===== config.mk =====
export PLATFORM = asap7
export DESIGN_NAME = guard_reset_ctrl_flat
export DESIGN_NICKNAME = d
export VERILOG_FILES = /design/src/rtl/guard_reset_ctrl_if.sv /design/src/rtl/guard_reset_ctrl.sv /design/src/flat_wrapper.sv
export SDC_FILE = /design/constraint.sdc
export NUM_CORES = 1
export LEC_CHECK = 0
export ABC_AREA = 1
export BUFFER_PORTS_ARGS = -buffer_cell BUFx3_ASAP7_75t_R
export CORE_ASPECT_RATIO = 0.75
export CORE_MARGIN = 3
export CORE_UTILIZATION = 63
export CORNER = BC
export DETAILED_ROUTE_END_ITERATION = 6
export GPL_TIMING_DRIVEN = 1
export PLACE_DENSITY = 0.89
export SKIP_LAST_GASP = 1
export SLEW_MARGIN = 5
export SYNTH_ARGS = -nofsm -noshare
export SYNTH_HDL_FRONTEND = slang
export SYNTH_SLANG_ARGS = --single-unit

===== constraint.sdc =====
# times in ps, capacitances in fF
create_clock -name clk_i -period 410 [get_ports clk_i]
set_input_delay 61.5 -clock clk_i [delete_from_list [all_inputs] [get_ports clk_i]]
set_output_delay 61.5 -clock clk_i [all_outputs]
set_load 3 [all_outputs]

===== src/rtl/guard_reset_ctrl_if.sv =====
// Signal bundle between the read/write guards, software ack and the recovery sequencer.
// Requests are levels held by the guards until reset_clear_o; sw_ack_i and reset_clear_o are one-cycle pulses.
interface guard_reset_ctrl_if #(
    parameter int CntWidth = 8
);
    logic                rd_reset_req_i;
    logic                wr_reset_req_i;
    logic                outstanding_i;
    logic                sw_ack_i;
    logic                isolate_o;
    logic                slv_rst_o;
    logic                reset_clear_o;
    logic                irq_o;
    logic                busy_o;
    logic [2:0]          state_o;
    logic [2:0]          cause_o;
    logic [CntWidth-1:0] reset_count_o;

    modport master (
        output rd_reset_req_i, wr_reset_req_i, outstanding_i, sw_ack_i,
        input  isolate_o, slv_rst_o, reset_clear_o, irq_o, busy_o, state_o, cause_o, reset_count_o
    );

    modport slave (
        input  rd_reset_req_i, wr_reset_req_i, outstanding_i, sw_ack_i,
        output isolate_o, slv_rst_o, reset_clear_o, irq_o, busy_o, state_o, cause_o, reset_count_o
    );
endinterface


===== src/rtl/guard_reset_ctrl.sv =====
// Slave recovery sequencer: isolate, drain (bounded), timed slave reset, clear pulse to guards,
// then interrupt held until software acknowledges. Moore machine; outputs come from registers only.
module guard_reset_ctrl #(
    parameter int HoldCycles   = 16,
    parameter int DrainTimeout = 256,
    parameter int CntWidth     = 8
) (
    input logic               clk_i,
    input logic               rst_i,
    guard_reset_ctrl_if.slave bus
);
    typedef enum logic [2:0] {
        ST_IDLE     = 3'd0,
        ST_ISOLATE  = 3'd1,
        ST_DRAIN    = 3'd2,
        ST_RESET    = 3'd3,
        ST_CLEAR    = 3'd4,
        ST_WAIT_ACK = 3'd5
    } state_t;

    localparam int DrainW = $clog2(DrainTimeout + 1);
    localparam int HoldW  = $clog2(HoldCycles + 1);
    localparam logic [DrainW-1:0] DrainLast = DrainW'(DrainTimeout - 1);
    localparam logic [HoldW-1:0]  HoldLoad  = HoldW'(HoldCycles - 1);

    state_t              state_q;
    state_t              state_d;
    logic [DrainW-1:0]   drain_cnt;
    logic [HoldW-1:0]    hold_cnt;
    logic [2:0]          cause;
    logic [CntWidth-1:0] reset_count;
    logic                req_any;

    assign req_any = bus.rd_reset_req_i | bus.wr_reset_req_i;

    always_ff @(posedge clk_i or posedge rst_i) begin
        if (rst_i) begin
            state_q <= ST_IDLE;
        end else begin
            state_q <= state_d;
        end
    end

    always_comb begin
        state_d = state_q;
        case (state_q)
            ST_IDLE:     if (req_any) state_d = ST_ISOLATE;
            ST_ISOLATE:  state_d = ST_DRAIN;
            ST_DRAIN:    if (!bus.outstanding_i || drain_cnt == DrainLast) state_d = ST_RESET;
            ST_RESET:    if (hold_cnt == '0) state_d = ST_CLEAR;
            ST_CLEAR:    state_d = ST_WAIT_ACK;
            ST_WAIT_ACK: if (bus.sw_ack_i) state_d = ST_IDLE;
            default:     state_d = ST_IDLE;
        endcase
    end

    // Cause accumulates requests until the slave reset finishes; a clean drain exit wins over timeout.
    always_ff @(posedge clk_i or posedge rst_i) begin
        if (rst_i) begin
            drain_cnt   <= '0;
            hold_cnt    <= '0;
            cause       <= '0;
            reset_count <= '0;
        end else begin
            case (state_q)
                ST_IDLE: begin
                    if (req_any) cause <= {1'b0, bus.wr_reset_req_i, bus.rd_reset_req_i};
                end
                ST_ISOLATE: begin
                    cause[1:0] <= cause[1:0] | {bus.wr_reset_req_i, bus.rd_reset_req_i};
                    drain_cnt  <= '0;
                end
                ST_DRAIN: begin
                    cause[1:0] <= cause[1:0] | {bus.wr_reset_req_i, bus.rd_reset_req_i};
                    if (bus.outstanding_i) begin
                        if (drain_cnt == DrainLast) cause[2] <= 1'b1;
                        else drain_cnt <= drain_cnt + DrainW'(1);
                    end
                    if (state_d == ST_RESET) begin
                        hold_cnt <= HoldLoad;
                        if (reset_count != '1) reset_count <= reset_count + CntWidth'(1);
                    end
                end
                ST_RESET: begin
                    cause[1:0] <= cause[1:0] | {bus.wr_reset_req_i, bus.rd_reset_req_i};
                    if (hold_cnt != '0) hold_cnt <= hold_cnt - HoldW'(1);
                end
                default: begin
                end
            endcase
        end
    end

    always_comb begin
        bus.isolate_o     = 1'b0;
        bus.slv_rst_o     = 1'b0;
        bus.reset_clear_o = 1'b0;
        bus.irq_o         = 1'b0;
        bus.busy_o        = (state_q != ST_IDLE);
        case (state_q)
            ST_ISOLATE:  bus.isolate_o = 1'b1;
            ST_DRAIN:    bus.isolate_o = 1'b1;
            ST_RESET: begin
                bus.isolate_o = 1'b1;
                bus.slv_rst_o = 1'b1;
            end
            ST_CLEAR: begin
                bus.isolate_o     = 1'b1;
                bus.reset_clear_o = 1'b1;
            end
            ST_WAIT_ACK: bus.irq_o = 1'b1;
            default: begin
            end
        endcase
    end

    assign bus.state_o       = state_q;
    assign bus.cause_o       = cause;
    assign bus.reset_count_o = reset_count;
endmodule


===== src/flat_wrapper.sv =====
// flat-port wrapper written by rule: the top's interface ports become plain ports
module guard_reset_ctrl_flat 
#(
    parameter int HoldCycles   = 16,
    parameter int DrainTimeout = 256,
    parameter int CntWidth     = 8
)
  (clk_i, rst_i, bus_rd_reset_req_i, bus_wr_reset_req_i, bus_outstanding_i, bus_sw_ack_i, bus_isolate_o, bus_slv_rst_o, bus_reset_clear_o, bus_irq_o, bus_busy_o, bus_state_o, bus_cause_o, bus_reset_count_o);
  guard_reset_ctrl_if #(.CntWidth(CntWidth)) bus_i ();
  input logic clk_i;
  input logic rst_i;
  input wire logic [$bits(bus_i.rd_reset_req_i)-1:0] bus_rd_reset_req_i;
  input wire logic [$bits(bus_i.wr_reset_req_i)-1:0] bus_wr_reset_req_i;
  input wire logic [$bits(bus_i.outstanding_i)-1:0] bus_outstanding_i;
  input wire logic [$bits(bus_i.sw_ack_i)-1:0] bus_sw_ack_i;
  output wire logic [$bits(bus_i.isolate_o)-1:0] bus_isolate_o;
  output wire logic [$bits(bus_i.slv_rst_o)-1:0] bus_slv_rst_o;
  output wire logic [$bits(bus_i.reset_clear_o)-1:0] bus_reset_clear_o;
  output wire logic [$bits(bus_i.irq_o)-1:0] bus_irq_o;
  output wire logic [$bits(bus_i.busy_o)-1:0] bus_busy_o;
  output wire logic [$bits(bus_i.state_o)-1:0] bus_state_o;
  output wire logic [$bits(bus_i.cause_o)-1:0] bus_cause_o;
  output wire logic [$bits(bus_i.reset_count_o)-1:0] bus_reset_count_o;
  assign bus_i.rd_reset_req_i = bus_rd_reset_req_i;
  assign bus_i.wr_reset_req_i = bus_wr_reset_req_i;
  assign bus_i.outstanding_i = bus_outstanding_i;
  assign bus_i.sw_ack_i = bus_sw_ack_i;
  assign bus_isolate_o = bus_i.isolate_o;
  assign bus_slv_rst_o = bus_i.slv_rst_o;
  assign bus_reset_clear_o = bus_i.reset_clear_o;
  assign bus_irq_o = bus_i.irq_o;
  assign bus_busy_o = bus_i.busy_o;
  assign bus_state_o = bus_i.state_o;
  assign bus_cause_o = bus_i.cause_o;
  assign bus_reset_count_o = bus_i.reset_count_o;
  guard_reset_ctrl #(.HoldCycles(HoldCycles), .DrainTimeout(DrainTimeout), .CntWidth(CntWidth)) u_core (.clk_i(clk_i), .rst_i(rst_i), .bus(bus_i));
endmodule

### After elaboration in Yosys (flattened, before gate mapping)

Cells that the tools add are included.
W data, S select, Z words.

| cells by class | value |
|---|---|
| add/sub/neg operators | 3 |
| equal/unequal tests | 14 |
| muxes and demuxes | 20 |
| bitwise operators | 2 |
| reduce and logical (&&, ||, !) cells | 17 |

Operators by type and width:

| cell | number |
|---|---|
| $mux W9 | 2 |
| $pmux W3 S6 | 1 |
| $pmux W9 S2 | 1 |
| $mux W3 | 5 |
| $mux W5 | 2 |
| $pmux W5 S2 | 1 |
| $add A9 B1 Y9 const B | 1 |
| $eq A3 B2 Y1 const B | 3 |
| $eq A9 B8 Y1 const B | 1 |
| $reduce_and A3 Y1 | 3 |
| $add A8 B1 Y8 const B | 1 |
| $ne A2 B1 Y1 const B | 4 |
| $ne A8 B8 Y1 const B | 1 |
| $reduce_bool A2 Y1 | 4 |
| $eq A3 B3 Y1 const B | 2 |
| $mux W1 | 6 |
| $logic_not A5 Y1 | 1 |
| $reduce_bool A5 Y1 | 1 |
| $sub A5 B1 Y5 const B | 1 |
| $ne A2 B2 Y1 const B | 2 |
| $pmux W2 S2 | 1 |
| $reduce_and A4 Y1 | 1 |
| $reduce_or A4 Y1 | 1 |
| $eq A3 B1 Y1 const B | 1 |
| other kinds (9) | 9 |

| storage, ports and cells | value |
|---|---|
| flip-flop bits (word level) | 28 |
| output and inout bits | 19 |
| logic and storage cells | 62 |

### Longest topological paths before layout

Gate-level depths: netlist of run 1.

| logic depth | value |
|---|---|
| depth after elaboration | 7 |
| gate-level depth with buffers | 9 |

### Least setup slack after synthesis of run 1

Ideal clock, no wire load.

| timing path | value |
|---|---|
| path type | register to register |
| start | register u_core.drain_cnt[0] |
| end | register u_core.reset_count[0] (netlist: u_core.bus.reset_count_o[0]) |
| library setup time | 14.7 ps |
| arrival | 196.7 ps |
| required time | 395.3 ps |
| path slack | 198.6 ps |
| cell stages (with the launch flop) | 8 |
| path buffers | 1 |
| clock period less this slack | 211.4 ps |
| cells stage by stage | DFFASRHQNx1 -> NOR2x2 -> NAND2x2 -> NOR2x1 -> AOI21x1 -> BUFx6f -> AOI21x1 -> XOR2x2 |

| between the ends | value |
|---|---|
| longest elaborated chain between the ends | 6 |

RTL lines:

| what | RTL line | RTL |
|---|---|---|
| start, declared | guard_reset_ctrl.sv:28 | `logic [DrainW-1:0] drain_cnt;` |
| start signal, assigned | guard_reset_ctrl.sv:77 | `else drain_cnt <= drain_cnt + DrainW'(1);` |
| $eq A9 B8 Y1 | guard_reset_ctrl.sv:49 | `ST_DRAIN: if (!bus.outstanding_i \|\| drain_cnt == DrainLast) state_d = ST_RESET;` |
| $logic_or A1 B1 Y1 | guard_reset_ctrl.sv:49 |  |
| $mux W3 | guard_reset_ctrl.sv:49 |  |
| $pmux W3 S6 | guard_reset_ctrl.sv:46 | `case (state_q)` |
| $eq A3 B2 Y1 | guard_reset_ctrl.sv:79 | `if (state_d == ST_RESET) begin` |
| $reduce_and A3 Y1 (no source line) | - |  |
| end signal, assigned | guard_reset_ctrl.sv:81 | `if (reset_count != '1) reset_count <= reset_count + CntWidth'(1);` |
| end, declared | guard_reset_ctrl.sv:31 | `logic [CntWidth-1:0] reset_count;` |

Every way passes these cells.
A chain may end at the register's enable or synchronous reset.

### Final worst setup path of run 1

| timing path | value |
|---|---|
| start | register u_core.state_q[2] (netlist: u_core.bus.state_o[2]) |
| end | output port bus_isolate_o |

| between the ends | value |
|---|---|
| longest elaborated chain between the ends | 3 |

RTL lines:

| what | RTL line | RTL |
|---|---|---|
| start, declared | guard_reset_ctrl.sv:26 | `state_t state_q;` |
| start signal, assigned | guard_reset_ctrl.sv:40 | `state_q <= state_d;` |
| $eq A3 B3 Y1 (tied with other cells) | guard_reset_ctrl.sv:100 | `case (state_q)` |
| $reduce_or A4 Y1 (no source line) * | - |  |
| $mux W1 * | guard_reset_ctrl.sv:100 |  |
| end, declared | flat_wrapper.sv:16 | `output wire logic [$bits(bus_i.isolate_o)-1:0] bus_isolate_o;` |

Mark *: on every way between the ends. The rest lies on a longest branch, timed or not.

==> results of run 1 <==
## routing by layer
layer	routed length [µm]	up-vias	part of all wire, %	global-route usage (%)
M1	-	670	-	-
M7	0	-	0	0
M2	149	919	31	7.38
M4	81	16	17	3.13
M3	233	120	49	7.54
M5	10	0	2.1	0.466
M6	0	0	0	0
## worst max path at each step
stage / end / cells after the start / startpoint
after floorplan: u_core.bus.reset_count_o[0]$_DFFE_PP0P_ / 7 / u_core.drain_cnt[0]$_DFFE_PP0P_
after global placement: u_core.hold_cnt[0]$_DFFE_PP0P_ / 7 / u_core.drain_cnt[0]$_DFFE_PP0P_
after detailed placement: u_core.hold_cnt[0]$_DFFE_PP0P_ / 7 / u_core.drain_cnt[0]$_DFFE_PP0P_
after CTS: bus_isolate_o / 4 / u_core.bus.state_o[2]$_DFF_PP0_
after global routing: bus_isolate_o / 4 / u_core.bus.state_o[2]$_DFF_PP0_
final: bus_isolate_o / 4 / u_core.bus.state_o[2]$_DFF_PP0_
## layout by cell type (no fill, tap or decap)
cell type	instances
AND2x2	4
AND3x1	6
AND4x2	1
AO21x1	8
AO22x1	2
AOI21x1	6
BUFx2	3
BUFx3	24
DFFASRHQNx1	28
INVx1	30
INVx2	2
INVx4	1
NAND2x1	30
NAND2x2	2
NAND3x1	2
NAND3x2	1
NOR2x1	22
NOR2x2	1
NOR3x1	1
OA21x2	5
OAI21x1	20
OR2x2	1
OR3x1	2
OR4x1	2
TIEHIx1	28
XOR2x2	10
## cell usage after synthesis (all sizes together)
master     instances
INV               33
AO22               2
OA21               5
AND4               1
AND3               6
NOR2              23
NAND2             32
DFFASRHQN         28
NOR3               1
AO21               8
OR3                2
AND2               4
OAI21             20
NAND3              3
BUF                3
AOI21              6
TIEHI              1
OR4                2
XOR2              10
OR2                1
## worst min-delay path, delay by kind of cell
family	cells	cell delay (ps)
buf+inv	1	11
compound gates	2	12
## state kept, by name, indices dropped and copies added, names as in the netlist
name                      cells
u_core.bus.cause_o            3
u_core.bus.reset_count_o      8
u_core.bus.state_o            3
u_core.drain_cnt              9
u_core.hold_cnt               5
## cells by family after synthesis
logic type                share of synthesized area (%)
buffers and inverters                              7.53
DFF                                                40.9
other                                             0.169
and+or+nand+nor                                    27.8
xor gates and xnor gates                           6.18
AOI/OAI and AO/OA                                  17.4
## power by group through the flow
stage | Clock (W) | Sequential [W] | Combinational [W]
6_report | 0.0000396 | 0.000160 | 0.000303
5_1_grt | 0.0000422 | 0.000162 | 0.000316
4_1_cts | 0.0000396 | 0.000160 | 0.000305
3_5_place_dp | 0 | 0.000163 | 0.000303
3_3_place_gp | 0 | 0.000161 | 0.000297
2_1_floorplan | 0 | 0.000159 | 0.000257
## final cells by class
type | count | area (µm²) | share of cell area, %
flip-flops and latches | 28 | 10.6 | 35.3
well taps | 38 | 1.11 | 3.68
repair buffers | 24 | 2.10 | 6.97
tie cells | 28 | 1.22 | 4.07
multi-input cells | 126 | 13.3 | 44.3
inverters | 33 | 1.52 | 5.04
clock buffers | 3 | 0.219 | 0.726
## per-stage QoR
| stage | area [µm²] | power, W | hold slack (ps) |
|---|---|---|---|
| final | 30.1 | 0.000502 | 31.8 |
| after global routing | 30.1 | 0.000521 | 30.5 |
| after CTS | 30.1 | 0.000504 | 32.1 |
| after detailed placement | 29.9 | 0.000466 | 38.0 |
| after global placement | 29.9 | 0.000458 | 36.6 |
| after floorplan | 27.1 | 0.000416 | 35.7 |
==> impl_metrics.json, run 1 <==
{
  "status": "finished clean",
  "layout_setup_ws_ps": 142,
  "p_seq_share_pct": 31.8,
  "via_count": 1725,
  "hold_depth": 3,
  "cts_made_buffers": 3,
  "ys_seq_area_share_pct": 40.9,
  "max_freq_mhz": 3730,
  "die_y_um": 11.6,
  "rsz0062_at_grt": "no",
  "synth_area_per_cell_um2": 0.136,
  "die-area_um2": 155,
  "min_to": "u_core.bus.cause_o[2]$_DFFE_PP0P_",
  "clock_power_share_pct": 7.9,
  "internal_power_w": 0.000254,
  "detail-route-antenna-nets": 0,
  "overflow": 0,
  "tritoncts": "done",
  "routedWlPerCell_um": 1.69,
  "synth.top_cell.area_share_pct": 40.9,
  "cts.repair.resized": 0,
  "area_delta_synth_final_pct": 16.1,
  "firstDrtPassIters": 4,
  "grt_pass1_wl_um": 782,
  "arrival_ps": 206,
  "synthTopCellsByArea": "DFFASRHQNx1 41%, NAND2x1 10%, OAI21x1 9.0%",
  "required_ps": 349,
  "tightest_slew_ps": 176,
  "grt_pass1_vias": 1672,
  "placed_cells": 277,
  "start_util_pct": 68.8,
  "power_density_nw_per_um2": 16700,
  "place_congestion": 0.582,
  "drive_gt1_share_pct": 22.7,
  "crit_path_start_kind": "register",
  "regToRegSetupSlack_ps": 153,
  "power.leakage_nw": 15.3,
  "syn_area_um2": 25.9,
  "fin_tns_setup_ps": 0,
  "worstPathMaxFanout": 8,
  "switching_share_pct": 49.3,
  "critPathMaxStageDelay_ps": 65,
  "end_kind": "primary output",
  "min_path_type": "in -> reg",
  "fin_crit_sh_pct": 65.3,
  "grt_max_degree": 29,
  "dp_hpwl_um": 391,
  "final_cells": 280,
  "yosys_warnings": 1,
  "holdCritStartpoint": "bus_outstanding_i",
  "fin_worst_skew_ps": 4.53,
  "p_sw_w": 0.000248,
  "synth_area_leader_cell": "DFFASRHQNx1",
  "regToRegEndpoint": "u_core.hold_cnt[0]$_DFFE_PP0P_",
  "r2r_start": "u_core.drain_cnt[0]$_DFFE_PP0P_",
  "min_period_ps": 268,
  "critical_path_buf_inv_count": 2,
  "ctsHoldBuffers": 0,
  "nets": 250,
  "fin_util_pct": 79.9,
  "root_buffer": "BUFx2",
  "hold_viol": 0,
  "fp.coreArea_um2": 37.7,
  "clockBufferDepth": 2,
  "grt_use_total_pct": 3.79,
  "routed_wl_um": 474,
  "clk_latency_ps": 39,
  "slew_headroom_pct": 45.1,
  "crit_type": "reg -> out",
  "power_frac_comb_pct": 60.3,
  "crit_family": "flip-flops",
  "dr.first_iter.drc_count": 41,
  "clkSlewWorstSetupHoldPaths_ps": 32,
  "place_ws_ps": 159,
  "cap_violations": 0,
  "fill_cells": 173,
  "peakVddDrop_mv": 4.90,
  "synth.distinct_cells": 25,
  "cts_setup_buffers": 0,
  "drc_errors": 0,
  "finalMaxSlewViolations": 0,
  "h-tree-depth": 1,
  "cts_sinks": 28,
  "num_antenna_cells": 0,
  "vias_per_cell": 6.16,
  "path_cells": "NAND3x2, INVx2, OR4x1, BUFx3",
  "reg2reg_depth": 7,
  "crit_slowest_cell": "DFFASRHQNx1",
  "ys_seq_elements": 28,
  "finalSetupViolCount": 0,
  "port_buffers": 24,
  "ios": 25,
  "die_x_um": 13.4,
  "syn_inst": 191,
  "core.rowCount": 19
}
Note: power is estimated with default switching activity, not from simulation.
==> inputs of run 2 (changes only) <==
CORE_UTILIZATION = 52   (was 63)
PLACE_DENSITY = 0.79   (was 0.89)
clock period = 240 ps   (was 410 ps; I/O delays follow)
==> run 2 against run 1 <==
Net effect:
- sequential power grew 66%
- power increased by 80%
- clock power is 120% higher
- cell area grew 3.2%
- cell count grew 4.3%
- count of clock-buffer cells in the layout grew 1
- flip-flop and latch count is the same
- utilization decreased by 12 points
- sequential share of layout area is 1.1 points lower
- first-iteration DRC count increased by 15%
- via count increased by 1.1%
- critical path depth rose by 3
- critical path type is now reg -> reg
==> impl_metrics.json, run 2 (synthesis results as in run 1) <==
{
  "status": "finished clean",
  "crit_path_start_kind": "register",
  "path_cells": "NOR2x2, NAND2x2, NOR2x1, AOI21x1, NAND2x2, NAND2x1, OAI21x1",
  "rsz0062_at_grt": "yes",
  "hold_viol": 0,
  "die-area_um2": 172,
  "tightest_slew_ps": 172,
  "fp.coreArea_um2": 45.9,
  "worstPathMaxFanout": 14,
  "required_ps": 275,
  "crit_slowest_cell": "DFFASRHQNx1",
  "die_y_um": 12.1,
  "dr.first_iter.drc_count": 47,
  "fin_worst_hold_slack_ps": 3.57,
  "vias_per_cell": 5.97,
  "layout_commonest_cell": "BUFx3",
  "crit_type": "reg -> reg",
  "fin_worst_skew_ps": 4.35,
  "port_buffers": 24,
  "layout_setup_ws_ps": 7.59,
  "peakVddDrop_mv": 10.3,
  "grt_pass1_vias": 1626,
  "fill_cells": 257,
  "critPathMaxStageDelay_ps": 60,
  "cts_made_buffers": 3,
  "grt_pass1_wl_um": 783,
  "nets": 257,
  "seq_area_um2": 10.6,
  "grt_use_total_pct": 3.48,
  "multi_input_comb_area_um2": 13.4,
  "start_util_pct": 56.5,
  "min_path_type": "in -> reg",
  "via_count": 1744,
  "dp_hpwl_um": 400,
  "routedWlPerCell_um": 1.65,
  "place_ws_ps": 7.71,
  "max_freq_mhz": 4300,
  "h-tree-depth": 1,
  "crit_family": "simple AND/OR/NAND/NOR gates",
  "detail-route-antenna-nets": 0,
  "ios": 25,
  "drive_gt1_share_pct": 25.6,
  "final_area_um2": 31.1,
  "slew_headroom_pct": 46.2,
  "finalSetupViolCount": 0,
  "num_antenna_cells": 0,
  "largest_reg_flops": 9,
  "clk_latency_ps": 39,
  "cap_violations": 0,
  "firstDrtPassIters": 2,
  "critical_path_buf_inv_count": 0,
  "cts_sinks": 28,
  "placed_area_um2": 30.5,
  "finalMaxSlewViolations": 0,
  "clockBufferDepth": 2,
  "root_buffer": "BUFx2",
  "ctsHoldBuffers": 0,
  "power_density_nw_per_um2": 29100,
  "overflow": 0,
  "tritoncts": "done",
  "place_congestion": 0.545,
  "arrival_ps": 267,
  "crit_path_frequent_cell": "NAND2x2",
  "routed_wl_um": 482,
  "drc_errors": 0,
  "core.rowCount": 21,
  "power.leakage_nw": 16.2,
  "largest-register": "u_core.drain_cnt",
  "area_delta_synth_final_pct": 19.8,
  "die_x_um": 14.2,
  "final_cell_mix": "31 x BUFx3, 30 x INVx1, 29 x NAND2x1, 28 x DFFASRHQNx1, 28 x TIEHIx1",
  "grt_max_degree": 29,
  "fin_crit_sh_pct": 96.8,
  "end_kind": "register",
  "min_period_ps": 232,
  "clkSlewWorstSetupHoldPaths_ps": 35
}
[run 2: cell count changes in the layout (fill, tap and decap cells not counted), sizes merged]
| cell | change |
|---|---|
| BUF | +8 |
[run 2: area by class of cell]
type | count | share of cell area [%]
tie | 28 | 3.94
inverter | 33 | 4.88
tap | 42 | 3.94
sequential | 28 | 34.2
clock buffer | 4 | 1.27
multi-input combinational | 126 | 43.1
timing repair buffer | 31 | 8.73
[run 2: final timing paths]
check | start | end | slack (ps) | cells past startpoint
min | bus_outstanding_i | u_core.bus.cause_o[2]$_DFFE_PP0P_ | 4 | 3
min reg2reg | u_core.hold_cnt[4]$_DFFE_PP0P_ | u_core.hold_cnt[4]$_DFFE_PP0P_ | 38 | 1
min in group asynchronous | rst_i | u_core.bus.state_o[1]$_DFF_PP0_ | 35 | 2
max reg2reg | u_core.drain_cnt[1]$_DFFE_PP0P_ | u_core.drain_cnt[6]$_DFFE_PP0P_ | 8 | 7
max | u_core.drain_cnt[1]$_DFFE_PP0P_ | u_core.drain_cnt[6]$_DFFE_PP0P_ | 8 | 7
max in group asynchronous | rst_i | u_core.drain_cnt[5]$_DFFE_PP0P_ | 177 | 2
[run 2: through the flow]
| stage | util [%] | std cells | TNS (ps) | power (W) |
|---|---|---|---|---|
| final | 67.7 | 292 | 0 | 0.000904 |
| after global routing | 67.7 | 292 | -1.64 | 0.000941 |
| after CTS | 67.3 | 291 | 0 | 0.000901 |
| after detailed placement | 66.5 | 287 | 0 | 0.000814 |
| after global placement | 66.5 | 287 | 0 | 0.000808 |
| after floorplan | - | 218 | 0 | 0.000711 |
[run 2: worst register-to-register path: stages, from the launching register on]
cell	delay, ps
DFFASRHQNx1	60
NOR2x2	20
NAND2x2	18
NOR2x1	18
AOI21x1	41
NAND2x2	42
NAND2x1	22
OAI21x1	10
[run 2: per-layer routing]
| layer | part of all wire [%] | global-route usage (%) | wire length (µm) |
|---|---|---|---|
| M4 | 16 | 2.59 | 76 |
| M7 | 0 | 0 | 0 |
| M3 | 45 | 5.87 | 215 |
| M5 | 1.7 | 0.534 | 8 |
| M2 | 38 | 8.17 | 182 |
| M6 | 0 | 0 | 0 |
[run 2: repair_timing]
action / in CTS / in global routing
resized for setup: 0 / 1
hold endpoints to repair: 0 / 0
setup endpoints to repair: 0 / 2
setup buffers: 0 / 1
[run 2: report_power, final]
group / internal (W) / switching [W] / leakage, nW / total (W)
Sequential: 0.000213 / 0.0000521 / 3.09 / 0.000265
Combinational: 0.000225 / 0.000324 / 12.8 / 0.000550
Clock: 0.0000360 / 0.0000530 / 0.283 / 0.0000890
==> inputs of run 3 (changes only) <==
MAX_ROUTING_LAYER = M5   (was not set)
==> run 3 against run 2 <==
Net effect:
- cell area unchanged
- hold slack got worse by 0.20 ps
- register-to-register slack got worse by 2 ps
- clock skew increased by 0.093 ps
- sequential power about the same
- via count decreased by 0.75%
- routed wire length increased by 1.0%
- die area unchanged
- power about the same
- clock power increased by 0.9%
- combinational power about the same
- first-iteration DRC count decreased by 23%
==> impl_metrics.json, run 3 (synthesis results as in run 1) <==
{
  "largest-register": "u_core.drain_cnt",
  "fin_crit_sh_pct": 97.5,
  "power_density_nw_per_um2": 29100,
  "required_ps": 275,
  "h-tree-depth": 1,
  "regToRegSetupSlack_ps": 6,
  "num_antenna_cells": 0,
  "min_path_type": "in -> reg",
  "nets": 257,
  "worstPathMaxFanout": 14,
  "arrival_ps": 269,
  "firstDrtPassIters": 2,
  "crit_path_start_kind": "register",
  "die_x_um": 14.2,
  "grt_use_total_pct": 4.56,
  "cap_violations": 0,
  "vias_per_cell": 5.93,
  "finalMaxSlewViolations": 0,
  "via_count": 1731,
  "rsz0062_at_grt": "yes",
  "routedWlPerCell_um": 1.67,
  "grt_pass1_vias": 1640,
  "crit_type": "reg -> reg",
  "crit_path_frequent_cell": "NAND2x2",
  "largest_reg_flops": 9,
  "area_delta_synth_final_pct": 19.8,
  "cts_made_buffers": 3,
  "min_period_ps": 234,
  "holdCritStartpoint": "bus_outstanding_i",
  "slew_headroom_pct": 44.9,
  "hold_depth": 3,
  "ctsHoldBuffers": 0,
  "fill_cells": 258,
  "finalSetupViolCount": 0,
  "layout_setup_ws_ps": 6.04,
  "path_cells": "NOR2x2, NAND2x2, NOR2x1, AOI21x1, NAND2x2, NAND2x1, OAI21x1",
  "critPathMaxStageDelay_ps": 60,
  "crit_slowest_cell": "DFFASRHQNx1",
  "peakVddDrop_mv": 9.96,
  "die_y_um": 12.1,
  "grt_pass1_wl_um": 787,
  "r2r_start": "u_core.drain_cnt[1]$_DFFE_PP0P_",
  "drc_errors": 0,
  "hold_viol": 0,
  "place_ws_ps": 5.50,
  "totalPowerFinal_w": 0.000904,
  "end_kind": "register",
  "detail-route-antenna-nets": 0,
  "clockBufferDepth": 2,
  "tritoncts": "done",
  "final_cells": 292,
  "clk_latency_ps": 39,
  "start_util_pct": 56.5,
  "tightest_slew_ps": 176,
  "fp.coreArea_um2": 45.9,
  "min_to": "u_core.bus.cause_o[2]$_DFFE_PP0P_",
  "power.leakage_nw": 16.2,
  "die-area_um2": 172,
  "reg2reg_depth": 7,
  "max_freq_mhz": 4270,
  "status": "finished clean",
  "regToRegEndpoint": "u_core.drain_cnt[6]$_DFFE_PP0P_",
  "placed_cells": 287,
  "place_congestion": 0.591,
  "overflow": 0,
  "fin_worst_skew_ps": 4.44,
  "clkSlewWorstSetupHoldPaths_ps": 36,
  "dr.first_iter.drc_count": 36,
  "core.rowCount": 21,
  "ios": 25,
  "root_buffer": "BUFx2",
  "cts_sinks": 28,
  "final_cell_mix": "31 x BUFx3, 30 x INVx1, 29 x NAND2x1, 28 x DFFASRHQNx1, 28 x TIEHIx1",
  "grt_max_degree": 29,
  "dp_hpwl_um": 395,
  "layout_commonest_cell": "BUFx3",
  "routed_wl_um": 487,
  "drive_gt1_share_pct": 25.6,
  "port_buffers": 24
}
[run 3: cell counts in the layout (fill, tap and decap cells not counted)]
Identical to the previous run, type by type.
[run 3: critical path, delay by kind of cell, from the launching register on]
kind	cells	cell delay, ps
AND/OR/NAND/NOR	5	114
flip-flops	1	60
AO/OA/AOI/OAI	2	50
[run 3: stage by stage]
stage / util (%) / setup TNS [ps] / hold slack [ps] / area [µm²]
after detailed placement: 66.5 / 0 / 38.4 / 30.5
final: 67.7 / 0 / 3.37 / 31.1
after floorplan: - / 0 / 35.7 / 27.1
after global placement: 66.5 / 0 / 36.8 / 30.5
after global routing: 67.7 / -3.35 / 1.79 / 31.1
after CTS: 67.3 / 0 / 4.42 / 30.9
[run 3: report_power, final]
part           internal, W  switching [W]  total (W)
registers         0.000213      0.0000521   0.000265
logic             0.000225       0.000324   0.000549
clock network    0.0000361      0.0000538  0.0000898
[run 3: repair_timing]
| action | in CTS | in global routing |
|---|---|---|
| setup buffers | 0 | 1 |
| gates resized for setup | 0 | 1 |
| endpoints found under the setup margin | 0 | 2 |
[run 3: final cells by class]
type	count	area, µm²	area share, %
Clock buffer	4	0.394	1.27
Inverter	33	1.52	4.88
Multi-Input combinational cell	126	13.4	43.1
Sequential cell	28	10.6	34.2
Tap cell	42	1.22	3.94
Tie cell	28	1.22	3.94
Timing Repair Buffer	31	2.71	8.73
[run 3: worst max path at each step]
stage | cells past startpoint | from | slack [ps] | to
5_1_grt | 7 | u_core.drain_cnt[1]$_DFFE_PP0P_ | -3 | u_core.drain_cnt[6]$_DFFE_PP0P_
3_3_place_gp | 7 | u_core.drain_cnt[1]$_DFFE_PP0P_ | 11 | u_core.hold_cnt[0]$_DFFE_PP0P_
4_1_cts | 4 | u_core.bus.state_o[0]$_DFF_PP0_ | 2 | bus_isolate_o
3_5_place_dp | 7 | u_core.drain_cnt[1]$_DFFE_PP0P_ | 5 | u_core.hold_cnt[0]$_DFFE_PP0P_
2_1_floorplan | 7 | u_core.drain_cnt[0]$_DFFE_PP0P_ | 29 | u_core.bus.reset_count_o[0]$_DFFE_PP0P_
6_report | 7 | u_core.drain_cnt[1]$_DFFE_PP0P_ | 6 | u_core.drain_cnt[6]$_DFFE_PP0P_
[run 3: layer usage]
metal	GRT usage, %	vias up	wire, µm
M4	2.38	10	61
M1	-	685	-
M2	8.21	953	201
M3	6.12	83	216
M7	-	-	0
M6	-	0	0
M5	0.465	0	8
